## config.mk

```make
export PLATFORM = asap7
export DESIGN_NAME = uart_txrx
export DESIGN_NICKNAME = d
export VERILOG_FILES = /design/src/rtl/uart_pkg.sv /design/src/rtl/uart_bit_timer.sv /design/src/rtl/uart_txrx.sv
export SDC_FILE = /design/constraint.sdc
export NUM_CORES = 1
export LEC_CHECK = 0
export BUFFER_PORTS_ARGS = -buffer_cell BUFx2_ASAP7_75t_R
export CAP_MARGIN = 25
export CORE_UTILIZATION = 45
export CORNER = TC
export CTS_CLUSTER_DIAMETER = 15
export DETAILED_ROUTE_END_ITERATION = 6
export SLEW_MARGIN = 20
export SYNTH_ARGS = -nofsm -noshare
export SYNTH_HDL_FRONTEND = slang
export SYNTH_HIERARCHICAL = 1
export SYNTH_MINIMUM_KEEP_SIZE = 0
export SYNTH_SLANG_ARGS = --single-unit
```

## constraint.sdc

```tcl
# times in ps, capacitances in fF
create_clock -name clk -period 520 [get_ports clk]
set_input_delay 26 -clock clk [delete_from_list [all_inputs] [get_ports clk]]
set_output_delay 26 -clock clk [all_outputs]
set_load 10 [all_outputs]
```

## src/rtl/uart_pkg.sv

```systemverilog
// Shared constants, FSM state encodings and the parity helper for the UART.
package uart_pkg;

  localparam int PARITY_NONE   = 0;
  localparam int PARITY_ODD    = 1;
  localparam int PARITY_EVEN   = 2;
  localparam int DATA_BITS_MAX = 9;

  typedef enum logic [2:0] {
    TX_IDLE, TX_START, TX_DATA, TX_PARITY, TX_STOP
  } tx_state_e;

  typedef enum logic [2:0] {
    RX_IDLE, RX_START, RX_DATA, RX_PARITY, RX_STOP
  } rx_state_e;

  // Parity bit that makes data plus parity odd (mode ODD) or even (mode EVEN).
  function automatic logic parity_bit(input logic [DATA_BITS_MAX-1:0] data, input int mode);
    return (^data) ^ (mode == PARITY_ODD);
  endfunction

endpackage

```

## src/rtl/uart_bit_timer.sv

```systemverilog
// Loadable bit-time down-counter; expire pulses for one cycle, load_val cycles after a load.
module uart_bit_timer #(
  parameter  int BAUD_DIVIDER = 104,
  localparam int TMR_W        = $clog2(BAUD_DIVIDER) + 1
) (
  input  logic             clk,
  input  logic             rstn,
  input  logic             load,
  input  logic [TMR_W-1:0] load_val,
  output logic             expire
);

  logic [TMR_W-1:0] count_q, count_d;

  always_comb begin
    count_d = count_q;
    if (load) begin
      count_d = load_val;
    end else if (count_q != '0) begin
      count_d = count_q - 1'b1;
    end
  end

  always_ff @(posedge clk or negedge rstn) begin
    if (!rstn) begin
      count_q <= '0;
    end else begin
      count_q <= count_d;
    end
  end

  // Counter parks at zero, so the final count of one is seen for exactly one cycle.
  assign expire = (count_q == TMR_W'(1));

endmodule

```

## src/rtl/uart_txrx.sv

```systemverilog
// Full-duplex UART with independent TX and RX bit timing.
// Optional rx_break output when UART_BREAK_DETECT_EN is defined.
//
// state  | meaning (TX and RX FSMs share the encoding)
// IDLE   | line idle; TX waits for tx_send, RX waits for rxs low
// START  | start bit; RX checks it again at its centre
// DATA   | data bits, LSB first, tx_idx/rx_idx counting up
// PARITY | parity bit (never entered when PARITY is none)
// STOP   | stop bit(s); RX reports the frame after the last one
module uart_txrx
  import uart_pkg::*;
#(
  parameter int BAUD_DIVIDER = 104,
  parameter int DATA_BITS    = 8,
  parameter int PARITY       = 0,
  parameter int STOP_BITS    = 1
) (
  input  logic                 clk,
  input  logic                 rstn,
  input  logic [DATA_BITS-1:0] tx_data,
  input  logic                 tx_send,
  output logic                 tx,
  output logic                 tx_busy,
  input  logic                 rx,
  output logic [DATA_BITS-1:0] rx_data,
  output logic                 rx_valid,
  output logic                 rx_parity_err,
  output logic                 rx_frame_err
`ifdef UART_BREAK_DETECT_EN
  ,
  output logic                 rx_break
`endif
);

  localparam int               TMR_W      = $clog2(BAUD_DIVIDER) + 1;
  localparam int               IDX_W      = $clog2(DATA_BITS + 1);
  localparam logic [TMR_W-1:0] BIT_TICKS  = TMR_W'(BAUD_DIVIDER);
  localparam logic [TMR_W-1:0] HALF_TICKS = TMR_W'(BAUD_DIVIDER / 2);
  localparam logic [IDX_W-1:0] LAST_DATA  = IDX_W'(DATA_BITS - 1);
  localparam logic [IDX_W-1:0] LAST_STOP  = IDX_W'(STOP_BITS - 1);
  localparam bit               HAS_PARITY = (PARITY != PARITY_NONE);

  tx_state_e            tx_state_q, tx_state_d;
  logic                 tx_q, tx_d;
  logic                 tx_busy_q, tx_busy_d;
  logic [DATA_BITS-1:0] tx_shift_q, tx_shift_d;
  logic                 tx_par_q, tx_par_d;
  logic [IDX_W-1:0]     tx_idx_q, tx_idx_d;
  logic                 tx_tmr_load, tx_tmr_exp;

  uart_bit_timer #(.BAUD_DIVIDER(BAUD_DIVIDER)) u_tx_timer (
    .clk      (clk),
    .rstn     (rstn),
    .load     (tx_tmr_load),
    .load_val (BIT_TICKS),
    .expire   (tx_tmr_exp)
  );

  always_comb begin
    tx_state_d  = tx_state_q;
    tx_d        = tx_q;
    tx_busy_d   = tx_busy_q;
    tx_shift_d  = tx_shift_q;
    tx_par_d    = tx_par_q;
    tx_idx_d    = tx_idx_q;
    tx_tmr_load = 1'b0;
    case (tx_state_q)
      TX_IDLE: begin
        if (tx_send) begin
          tx_shift_d  = tx_data;
          tx_par_d    = parity_bit(DATA_BITS_MAX'(tx_data), PARITY);
          tx_d        = 1'b0;
          tx_busy_d   = 1'b1;
          tx_tmr_load = 1'b1;
          tx_state_d  = TX_START;
        end
      end
      TX_START: begin
        if (tx_tmr_exp) begin
          tx_d        = tx_shift_q[0];
          tx_shift_d  = tx_shift_q >> 1;
          tx_idx_d    = '0;
          tx_tmr_load = 1'b1;
          tx_state_d  = TX_DATA;
        end
      end
      TX_DATA: begin
        if (tx_tmr_exp) begin
          tx_tmr_load = 1'b1;
          if (tx_idx_q == LAST_DATA) begin
            tx_idx_d = '0;
            if (HAS_PARITY) begin
              tx_d       = tx_par_q;
              tx_state_d = TX_PARITY;
            end else begin
              tx_d       = 1'b1;
              tx_state_d = TX_STOP;
            end
          end else begin
            tx_idx_d   = tx_idx_q + 1'b1;
            tx_d       = tx_shift_q[0];
            tx_shift_d = tx_shift_q >> 1;
          end
        end
      end
      TX_PARITY: begin
        if (tx_tmr_exp) begin
          tx_d        = 1'b1;
          tx_idx_d    = '0;
          tx_tmr_load = 1'b1;
          tx_state_d  = TX_STOP;
        end
      end
      TX_STOP: begin
        if (tx_tmr_exp) begin
          if (tx_idx_q == LAST_STOP) begin
            tx_busy_d  = 1'b0;
            tx_state_d = TX_IDLE;
          end else begin
            tx_idx_d    = tx_idx_q + 1'b1;
            tx_tmr_load = 1'b1;
          end
        end
      end
      default: begin
        tx_d       = 1'b1;
        tx_busy_d  = 1'b0;
        tx_state_d = TX_IDLE;
      end
    endcase
  end

  always_ff @(posedge clk or negedge rstn) begin
    if (!rstn) begin
      tx_state_q <= TX_IDLE;
      tx_q       <= 1'b1;
      tx_busy_q  <= 1'b0;
      tx_shift_q <= '0;
      tx_par_q   <= 1'b0;
      tx_idx_q   <= '0;
    end else begin
      tx_state_q <= tx_state_d;
      tx_q       <= tx_d;
      tx_busy_q  <= tx_busy_d;
      tx_shift_q <= tx_shift_d;
      tx_par_q   <= tx_par_d;
      tx_idx_q   <= tx_idx_d;
    end
  end

  assign tx      = tx_q;
  assign tx_busy = tx_busy_q;

  // Receiver: rx is asynchronous, so only the twice-registered rxs_q is used.
  logic                 rx_meta_q, rxs_q;
  rx_state_e            rx_state_q, rx_state_d;
  logic [DATA_BITS-1:0] rx_shift_q, rx_shift_d;
  logic [IDX_W-1:0]     rx_idx_q, rx_idx_d;
  logic                 rx_par_q, rx_par_d;
  logic                 ferr_acc_q, ferr_acc_d;
  logic [DATA_BITS-1:0] rx_data_q, rx_data_d;
  logic                 rx_valid_q, rx_valid_d;
  logic                 perr_q, perr_d;
  logic                 ferr_q, ferr_d;
  logic                 rx_break_q, rx_break_d;
  logic                 ferr_now;
  logic                 rx_tmr_load, rx_tmr_exp;
  logic [TMR_W-1:0]     rx_tmr_val;

  uart_bit_timer #(.BAUD_DIVIDER(BAUD_DIVIDER)) u_rx_timer (
    .clk      (clk),
    .rstn     (rstn),
    .load     (rx_tmr_load),
    .load_val (rx_tmr_val),
    .expire   (rx_tmr_exp)
  );

  always_comb begin
    rx_state_d  = rx_state_q;
    rx_shift_d  = rx_shift_q;
    rx_idx_d    = rx_idx_q;
    rx_par_d    = rx_par_q;
    ferr_acc_d  = ferr_acc_q;
    rx_data_d   = rx_data_q;
    rx_valid_d  = 1'b0;
    perr_d      = perr_q;
    ferr_d      = ferr_q;
    rx_break_d  = rx_break_q;
    rx_tmr_load = 1'b0;
    rx_tmr_val  = BIT_TICKS;
    ferr_now    = ferr_acc_q | ~rxs_q;
    case (rx_state_q)
      RX_IDLE: begin
`ifdef UART_BREAK_DETECT_EN
        // Hold off while in break; any low sample restarts the high-time bit window.
        if (rx_break_q) begin
          if (!rxs_q) begin
            rx_tmr_load = 1'b1;
          end else if (rx_tmr_exp) begin
            rx_break_d = 1'b0;
          end
        end else
`endif
        if (!rxs_q) begin
          rx_tmr_load = 1'b1;
          rx_tmr_val  = HALF_TICKS;
          rx_state_d  = RX_START;
        end
      end
      RX_START: begin
        if (rx_tmr_exp) begin
          if (!rxs_q) begin
            rx_idx_d    = '0;
            rx_tmr_load = 1'b1;
            rx_state_d  = RX_DATA;
          end else begin
            rx_state_d = RX_IDLE;
          end
        end
      end
      RX_DATA: begin
        if (rx_tmr_exp) begin
          rx_shift_d  = {rxs_q, rx_shift_q[DATA_BITS-1:1]};
          rx_tmr_load = 1'b1;
          if (rx_idx_q == LAST_DATA) begin
            rx_idx_d   = '0;
            ferr_acc_d = 1'b0;
            rx_state_d = HAS_PARITY ? RX_PARITY : RX_STOP;
          end else begin
            rx_idx_d = rx_idx_q + 1'b1;
          end
        end
      end
      RX_PARITY: begin
        if (rx_tmr_exp) begin
          rx_par_d    = rxs_q;
          rx_idx_d    = '0;
          ferr_acc_d  = 1'b0;
          rx_tmr_load = 1'b1;
          rx_state_d  = RX_STOP;
        end
      end
      RX_STOP: begin
        if (rx_tmr_exp) begin
          if (rx_idx_q == LAST_STOP) begin
            rx_state_d = RX_IDLE;
`ifdef UART_BREAK_DETECT_EN
            if (ferr_now && (rx_shift_q == '0)) begin
              rx_break_d  = 1'b1;
              rx_tmr_load = 1'b1;
            end else
`endif
            begin
              rx_data_d  = rx_shift_q;
              perr_d     = HAS_PARITY &&
                           (parity_bit(DATA_BITS_MAX'(rx_shift_q), PARITY) != rx_par_q);
              ferr_d     = ferr_now;
              rx_valid_d = 1'b1;
            end
          end else begin
            ferr_acc_d  = ferr_now;
            rx_idx_d    = rx_idx_q + 1'b1;
            rx_tmr_load = 1'b1;
          end
        end
      end
      default: rx_state_d = RX_IDLE;
    endcase
  end

  always_ff @(posedge clk or negedge rstn) begin
    if (!rstn) begin
      rx_meta_q  <= 1'b1;
      rxs_q      <= 1'b1;
      rx_state_q <= RX_IDLE;
      rx_shift_q <= '0;
      rx_idx_q   <= '0;
      rx_par_q   <= 1'b0;
      ferr_acc_q <= 1'b0;
      rx_data_q  <= '0;
      rx_valid_q <= 1'b0;
      perr_q     <= 1'b0;
      ferr_q     <= 1'b0;
      rx_break_q <= 1'b0;
    end else begin
      rx_meta_q  <= rx;
      rxs_q      <= rx_meta_q;
      rx_state_q <= rx_state_d;
      rx_shift_q <= rx_shift_d;
      rx_idx_q   <= rx_idx_d;
      rx_par_q   <= rx_par_d;
      ferr_acc_q <= ferr_acc_d;
      rx_data_q  <= rx_data_d;
      rx_valid_q <= rx_valid_d;
      perr_q     <= perr_d;
      ferr_q     <= ferr_d;
      rx_break_q <= rx_break_d;
    end
  end

  assign rx_data       = rx_data_q;
  assign rx_valid      = rx_valid_q;
  assign rx_parity_err = perr_q;
  assign rx_frame_err  = ferr_q;
`ifdef UART_BREAK_DETECT_EN
  assign rx_break      = rx_break_q;
`else
  logic unused_break;
  assign unused_break = rx_break_q;
`endif

endmodule

```

### After elaboration in Yosys (flattened, before gate mapping)

Index checks and enable logic that the tools add are counted.
W data, S select, Z words.

* $add $sub $neg: 4
* equal/unequal tests: 31
* muxes and demuxes: 72
* bitwise logic cells: 4
* reduce and logical (&&, ||, !) cells: 25

Operators with widths (count)
* $mux W8: 8
* $mux W4: 12
* $mux W3: 14
* $ne A2 B2 Y1 const B: 18
* $pmux W3 S5: 2
* $mux W1: 25
* $pmux W8 S3: 1
* $reduce_and A7 Y1: 3
* $eq A8 B1 Y1 const B: 2
* $pmux W4 S4: 1
* $reduce_bool A8 Y1: 2
* $sub A8 B1 Y8 const B: 2
* $reduce_and A5 Y1: 3
* $mux W7: 2
* $eq A3 B2 Y1 const B: 4
* $pmux W4 S3: 1
* $pmux W1 S3: 3
* $reduce_bool A3 Y1: 3
* $add A4 B1 Y4 const B: 2
* $eq A4 B3 Y1 const B: 2
* $logic_not A4 Y1: 2
* $eq A3 B1 Y1 const B: 2
* $eq A3 B3 Y1 const B: 2
* $logic_not A3 Y1: 2
* other kinds (14): 18

* register bits after elaboration: 61
* input bits: 12
* output and inout bits: 13
* logic and storage cells: 152

### Longest topological paths before layout

Gate-level depths: netlist of the first run.

* depth after elaboration: 5
* gate-level depth with buffers: 12
* mapped depth without buffers: 9

### By module

The synthesis of the first run kept the hierarchy.

Modules (own cells, without submodules)
* uart_txrx: times used 1, cells an instance 250, area an instance 35.954 µm², seq. area each 17.059 µm²
* uart_bit_timer: times used 2, cells an instance 51, area an instance 7.800 µm², seq. area each 3.033 µm²

### Worst setup path before layout of the first run

OpenSTA, ideal clock, no wires.

* path kind: reg2reg
* start: reg u_tx_timer.count_q[4]
* end: reg u_tx_timer.count_q[1]
* setup time: 28.3 ps
* arrival time: 388.0 ps
* required time: 491.7 ps
* path slack: 103.7 ps
* stages on the path, launching flop included: 12
* buffers on the path: 2
* period minus slack after synthesis: 416.3 ps
* cells stage by stage: DFFASRHQNx1 BUFx2 AND4x2 AND5x1 INVx1 OR4x1 NAND2x1 AO21x1 BUFx2 INVx2 OA21x2 AOI22x1

* word-level cells in the longest chain between the ends: 4
* elaborated cells on any way between the ends: 7
* classes of those cells: eq/ne: 1; mux: 4; reduce/logical: 2

Ends and longest elaborated chain
* from (decl): line uart_bit_timer.sv:13 `logic [TMR_W-1:0] count_q, count_d;`
* from (signal assigned): line uart_bit_timer.sv:28 `count_q <= count_d;`
* $eq A8 B1 Y1 (*): line uart_bit_timer.sv:33 `assign expire = (count_q == TMR_W'(1));`
* named net tx_tmr_exp: line uart_txrx.sv:49 `logic tx_tmr_load, tx_tmr_exp;`
* $mux W1, on equally long branches
* $pmux W1 S3 (*): line uart_txrx.sv:67 `case (tx_state_q)`
* named net tx_tmr_load: line uart_txrx.sv:49
* $mux W8 / $reduce_bool A2 Y1 (equally long branches)

The timed path passes the listed nets; every way through them passes the cells marked *.
A chain may end at the register's enable or synchronous reset.

### Final worst setup path of the first run

* start: reg u_rx_timer.count_q[4]
* end: reg u_rx_timer.count_q[3]

* word-level cells in the longest chain between the ends: 4
* elaborated cells on any way between the ends: 8
* classes of those cells: eq/ne: 1; mux: 5; reduce/logical: 2

Ends and longest elaborated chain
* from (decl): line uart_bit_timer.sv:13
* from (signal assigned): line uart_bit_timer.sv:28
* $eq A8 B1 Y1 (*): line uart_bit_timer.sv:33
* named net rx_tmr_exp: line uart_txrx.sv:167 `logic rx_tmr_load, rx_tmr_exp;`
* $mux W1, on equally long branches
* $pmux W1 S4 (*): line uart_txrx.sv:192 `case (rx_state_q)`
* named net rx_tmr_load: line uart_txrx.sv:167
* $mux W8 / $reduce_bool A2 Y1 (equally long branches)

Marked as above.

==> key figures, run 1 <==
Finish
  • Final core utilization: 52.7%
  • Post-Layout Inst Area: 59.0 um2
  • Fillers: 613
  • Commonest non-fill, non-tap cells in the layout: TIEHIx1, DFFASRHQNx1, INVx1
  • Commonest non-fill, non-tap cell in the layout: TIEHIx1
  • # nets final: 458
  • Area Growth Syn to Fin: 14.5%
  • Antenna Cells: 0
  • Share of cells above drive strength 1: 26.8%

Yosys
  • Synth top area share: 44.9%
  • Synth Warn #: 34
  • Post-synthesis cell type count: 40
  • Yosys reg bits: 61
  • Avg Cell Area, Syn: 0.146 um2
  • Register area share after synthesis: 44.9%
  • Cells after synthesis: 352
  • Syn Std Cell Area: 51.6 um2
  • Main area contributors after synthesis: DFFASRHQNx1, AOI21x1, NAND2x1, AO21x1, OA21x2
  • Largest area contributor in the netlist: DFFASRHQNx1

Place
  • RePlAce Congestion: 0.513
  • Dpl hpwl: 564 um
  • Worst Setup Slack post-DPL: 99.6 ps
  • Placed cell area: 56.8 um2
  • Number of port buffers: 23

Worst setup path
  • CP Class: reg -> reg
  • Req. time, crit path: 577 ps
  • Worst setup EP type: flop
  • Ordered cell list for the critical path: AND4x2 > AND5x1 > INVx1 > OR4x1 > OA21x2 > NAND2x1 > INVx2 > OA31x2 > AO22x1
  • Critical Path Source Type: flop
  • Critical path's slowest cell: DFFASRHQNx1
  • Worst EP arrival: 483 ps
  • Critical Path Max Stage Delay: 84 ps
  • Crit-path max FO: 9

Route
  • Drt pass-1 iters: 3
  • DR vias/cell: 6.34
  • Total Wirelength: 802 um
  • WL M3: 386 um
  • Routed wire length per instance: 1.52 um
  • Wl on M2: 349 um
  • Routed vias: 3,354
  • Routed wl M4: 44 um
  • DR iter-0 viols: 86
  • ANT nets after route: 0
  • Residual DRC count: 0

Power
  • Leak: 0.0421 uW
  • IR drop worst, VDD: 3030 uV
  • PwrDens: 8560 nW/um2

Flow run
  • Max Cap Viol: 0

Floorplanning
  • Die Area: 161 um2
  • Die height: 12.7 um
  • Die width: 12.7 um
  • Core area: 112 um2
  • Row count: 39
  • IO Count: 25
  • Starting density of the core: 46.0%

GRT
  • Total Routing Usage GR: 6.37%
  • Total grt overflow: 0
  • Global-route wire length before repair: 1.38 mm
  • Pin count of the biggest net entering global routing: 41
  • Vias in the first global route: 3,073

Clocking
  • # Post-CTS Setup Buffers: 0
  • CTS clock-pin slew for the worst setup and hold paths: 22 ps
  • CTS Root Buffer Type: BUFx4
  • CTS max path bufs: 2
  • CTS Sinks: 61
  • CTS tree: done
  • Worst-Skew Late Latency: 62 ps
  • CTS H-tree lvls: 3
  • CTS Buf Count: 9

STA
  • Final setup fails: 0
  • Slew @ Worst Pin: 187 ps
  • TNS Setup: 0 ps
  • Tcrit/Tclk final: 81.9%
  • Relative max-transition margin: 41.7%
  • Final Hold Viols: 0
  • Hold_ws: 5.49 ps
  • Crit path time final: 426 ps
  • Slew Viols, Final: 0
  • Maximum clock rate: 2350 MHz
  • Setup Skew: 4.21 ps
  • RSZ-0062 raised after global routing: no
  • Final WS setup: 94.2 ps

Outcome
  • Status: completed

Hold path
  • Min-Delay Path Class: in -> reg
logic make-up after synthesis:
group	share of synthesized area, %
AND/OR/NAND/NOR	19.8
other	0.339
AO/OA/AOI/OAI	26.1
flip-flops	44.9
XOR/XNOR	0.650
buffers and inverters	8.26
routing by layer:
layer | vias to the layer above | global-route usage [%] | share of wire (%)
M1 | 1320 | - | -
M2 | 1884 | 15.6 | 44
M3 | 127 | 11.9 | 48
M4 | 23 | 1.49 | 5.5
M5 | 0 | 2.47 | 2.7
M6 | 0 | 0 | 0
M7 | - | 0 | 0
flip-flops by register name (all words and copies together), names as in the netlist, 3 cells and up:
name,cells
rx_state_q,3
rx_data,8
u_rx_timer/count_q,8
tx_shift_q,8
rx_idx_q,4
tx_state_q,3
rx_shift_q,8
tx_idx_q,4
u_tx_timer/count_q,8
critical path: cells and delay by family, from the launching register on:
kind,cells,cell delay [ps]
flops,1,84
compound gates,3,91
simple gates,4,187
buf+inv,2,54
area by class of cell:
class / instances / area (um2) / share of cell area [%]
tie: 74 / 3.24 / 5.48
multi-input combinational: 220 / 24.0 / 40.7
clock buffer: 12 / 1.53 / 2.59
clock inverter: 4 / 0.321 / 0.543
sequential: 61 / 23.1 / 39.2
timing repair buffer: 31 / 2.30 / 3.90
tap: 78 / 2.27 / 3.85
inverter: 49 / 2.25 / 3.80
cell usage after synthesis (all sizes together):
| cell | instances |
|---|---|
| OR4 | 4 |
| TIELO | 1 |
| NAND3 | 6 |
| AOI22 | 2 |
| XOR2 | 1 |
| AND5 | 4 |
| NAND2 | 35 |
| AOI211 | 2 |
| OAI21 | 9 |
| OR3 | 6 |
| OA22 | 5 |
| OR5 | 1 |
| OA211 | 11 |
| OAI22 | 2 |
| AND3 | 16 |
| INV | 49 |
| BUF | 18 |
| DFFASRHQN | 61 |
| AOI21 | 25 |
| AO22 | 3 |
| AO21 | 25 |
| AND4 | 10 |
| OA21 | 20 |
| AO32 | 1 |
| NOR2 | 5 |
| TIEHI | 3 |
| OA31 | 4 |
| AND2 | 12 |
| XNOR2 | 1 |
| AO31 | 4 |
| OR2 | 6 |
metrics by stage:
| stage | instances | total power (uW) |
|---|---|---|
| 6_report | 529 | 505 |
| 4_1_cts | 529 | 508 |
| 3_5_place_dp | 508 | 396 |
| 3_3_place_gp | 508 | 395 |
| 5_1_grt | 529 | 526 |
| 2_1_floorplan | 422 | 387 |
worst paths after layout:
kind | from | endpoint | slack [ps] | depth (start not counted)
max | u_rx_timer/count_q[4]$_DFFE_PN0P_ | u_rx_timer/count_q[3]$_DFFE_PN0P_ | 94 | 9
min | tx_data[4] | tx_shift_q[4]$_DFFE_PN0P_ | 5 | 4
max reg2reg | u_rx_timer/count_q[4]$_DFFE_PN0P_ | u_rx_timer/count_q[3]$_DFFE_PN0P_ | 94 | 9
min reg2reg | rx_meta_q$_DFF_PN1_ | rxs_q$_DFF_PN1_ | 45 | 1
max in group asynchronous | rstn | u_tx_timer/count_q[4]$_DFFE_PN0P_ | 392 | 3
min in group asynchronous | rstn | rx_data[5]$_DFFE_PN0P_ | 10 | 2
report_power, final:
group / leakage [uW] / switching, uW / internal (uW)
logic: 0.0299 / 101 / 87.3
registers: 0.00986 / 47.5 / 157
clock network: 0.00235 / 53.8 / 58.4
repair_timing:
action                    CTS  global route
hold endpoints to repair   21             0
hold buffers                5             0
resized for setup           0             0
No activity file was read; power rests on OpenSTA's default activity.
==> inputs of run 2 (changes only) <==
--- a/config.mk
+++ b/config.mk
@@ -11,6 +11,7 @@
 export CORNER = TC
 export CTS_CLUSTER_DIAMETER = 15
 export DETAILED_ROUTE_END_ITERATION = 6
+export PLACE_DENSITY = 0.66
 export SLEW_MARGIN = 20
 export SYNTH_ARGS = -nofsm -noshare
 export SYNTH_HDL_FRONTEND = slang
==> constraint.sdc (replaced) <==
# times in ps, capacitances in fF
create_clock -name clk -period 380 [get_ports clk]
set_input_delay 19 -clock clk [delete_from_list [all_inputs] [get_ports clk]]
set_output_delay 19 -clock clk [all_outputs]
set_load 10 [all_outputs]
==> key figures, run 2 (synthesis gave the netlist of run 1 again) <==
Power
  • IR drop worst, VDD: 4820 uV (+59%)
  • PwrDens: 11,800 nW/um2 (+38%)
  • Leak: 0.0443 uW (+5.1%)

Flow run
  • Max Cap Viol: 0 (unchanged)

Worst setup path
  • CP Class: reg -> reg
  • Critical Path Source Type: flop
  • Req. time, crit path: 427 ps (-150 ps)
  • Worst setup EP type: flop
  • FF-to-FF setup slack: 14 ps (-80 ps)
  • Worst EP arrival: 413 ps (-70 ps)
  • Crit-path max FO: 8 (-1)
  • R2r worst-path depth: 9 (unchanged)

GRT
  • Total Routing Usage GR: 6.54% (+0.16 points)
  • Vias in the first global route: 3,160 (+2.8%)
  • Total grt overflow: 0 (unchanged)
  • Pin count of the biggest net entering global routing: 44 (+7.3%)
  • Global-route wire length before repair: 1.42 mm (+2.5%)

Clocking
  • Hold buffer count at cts: 11 (+6)
  • CTS clock-pin slew for the worst setup and hold paths: 22 ps (about the same)
  • CTS Sinks: 61 (unchanged)
  • CTS tree: done
  • # Post-CTS Setup Buffers: 0 (unchanged)
  • CTS max path bufs: 2 (unchanged)
  • PostCTS Resize Cnt: 0 (unchanged)
  • CTS Root Buffer Type: BUFx4
  • Worst-Skew Late Latency: 61 ps (about the same)
  • CTS H-tree lvls: 3 (unchanged)
  • CTS Buf Count: 9 (unchanged)

Finish
  • Area Growth Syn to Fin: 17.9%
  • Fillers: 619 (+0.98%)
  • Storage element area: 23.1 um2 (unchanged)
  • # nets final: 477 (+4.1%)
  • Share of cells above drive strength 1: 30.2% (+3.4 points)
  • Commonest non-fill, non-tap cells in the layout: TIEHIx1, DFFASRHQNx1, INVx1
  • Area occupied by multi-input gates: 24.2 um2 (+0.73%)
  • Antenna Cells: 0 (unchanged)
  • Commonest non-fill, non-tap cell in the layout: TIEHIx1
  • Post-Layout Inst Area: 60.8 um2 (+3.0%)

Place
  • RePlAce Congestion: 0.558 (+8.8%)
  • Dpl hpwl: 574 um (+1.9%)
  • Number of port buffers: 23 (unchanged)
  • Placed cell area: 58.1 um2 (+2.2%)

STA
  • Final Hold Viols: 0 (unchanged)
  • Final setup fails: 0 (unchanged)
  • RSZ-0062 raised after global routing: no
  • Crit path time final: 366 ps (-59.9 ps)
  • Slew Viols, Final: 0 (unchanged)
  • TNS Setup: 0 ps (unchanged)
  • Relative max-transition margin: 40.4% (-1.3 points)
  • Setup Skew: 3.77 ps (-0.440 ps)
  • Slew @ Worst Pin: 191 ps (+4.21 ps)
  • Tcrit/Tclk final: 96.3% (+14 points)
  • Maximum clock rate: 2730 MHz (+16%)

Route
  • DR iter-0 viols: 104 (+21%)
  • Drt pass-1 iters: 4 (+1)
  • ANT nets after route: 0 (unchanged)
  • Routed wire length per instance: 1.47 um (-2.7%)
  • DR vias/cell: 6.36 (+0.27%)
  • Residual DRC count: 0 (unchanged)
  • Total Wirelength: 808 um (+0.75%)
  • Routed vias: 3,484 (+3.9%)

Floorplanning
  • Die width: 12.7 um (unchanged)
  • Starting density of the core: 46.0% (unchanged)
  • Die height: 12.7 um (unchanged)
  • Core area: 112 um2 (unchanged)
  • Row count: 39 (unchanged)
  • IO Count: 25 (unchanged)
  • Die Area: 161 um2 (unchanged)

Outcome
  • Status: completed

Hold path
  • Min-Delay Path Class: in -> async
run 2: cell types whose count changed in the layout (fill, tap and decap cells not counted), sizes merged:
cell / change
BUF: +19
run 2: critical path, cell delays in order (launching register included):
cell and delay, ps:
DFFASRHQNx1 65, AND4x2 42, AND5x2 44, INVx2 15, OR4x1 45, NAND2x1 30
AO21x1 32, BUFx3 31, AND2x2 23, AO31x2 23
run 2: cell type report:
class / instances / area share [%]
tie cells: 74 / 5.32
inverters: 49 / 3.76
clock buffers: 12 / 2.47
clock inverters: 4 / 0.552
flip-flops and latches: 61 / 38.0
repair buffers: 50 / 6.35
well taps: 78 / 3.74
multi-input cells: 220 / 39.8
run 2: where the power goes:
group / switching [uW] / total (uW) / internal [uW]
registers: 47.7 / 263 / 215
clock network: 72.9 / 151 / 78.0
logic: 164 / 303 / 139
total: 285 / 717 / 432
run 2: final timing paths:
path	start	endpoint
worst max-delay path	u_tx_timer/count_q[5]$_DFFE_PN0P_	u_tx_timer/count_q[5]$_DFFE_PN0P_
worst min-delay path	rstn	rx_data[5]$_DFFE_PN0P_
worst max register to register	u_tx_timer/count_q[5]$_DFFE_PN0P_	u_tx_timer/count_q[5]$_DFFE_PN0P_
worst min register to register	rx_meta_q$_DFF_PN1_	rxs_q$_DFF_PN1_
max in group asynchronous	rstn	tx_shift_q[4]$_DFFE_PN0P_
min in group clk	tx_data[7]	tx_shift_q[7]$_DFFE_PN0P_
run 2: through the flow:
stage | hold WS (ps) | power (uW) | cells | util, % | setup slack [ps]
after floorplan | -7.67 | 534 | 422 | - | 2.08
after global placement | 24.4 | 565 | 520 | 51.9 | 24.1
after detailed placement | 24.6 | 568 | 520 | 51.9 | 19.1
after CTS | 0.158 | 719 | 547 | 54.2 | 15.2
after global routing | 4.08 | 746 | 548 | 54.3 | 5.02
final | 6.37 | 717 | 548 | 54.3 | 14.0
run 2: per-layer routing:
metal | track usage [%] | wire, um | up-vias
M4 | 1.46 | 54 | 23
M7 | 0 | 0 | -
M6 | 0 | 0 | 0
M3 | 12.1 | 389 | 158
M2 | 16.2 | 341 | 1945
M1 | - | - | 1358
M5 | 2.52 | 22 | 0
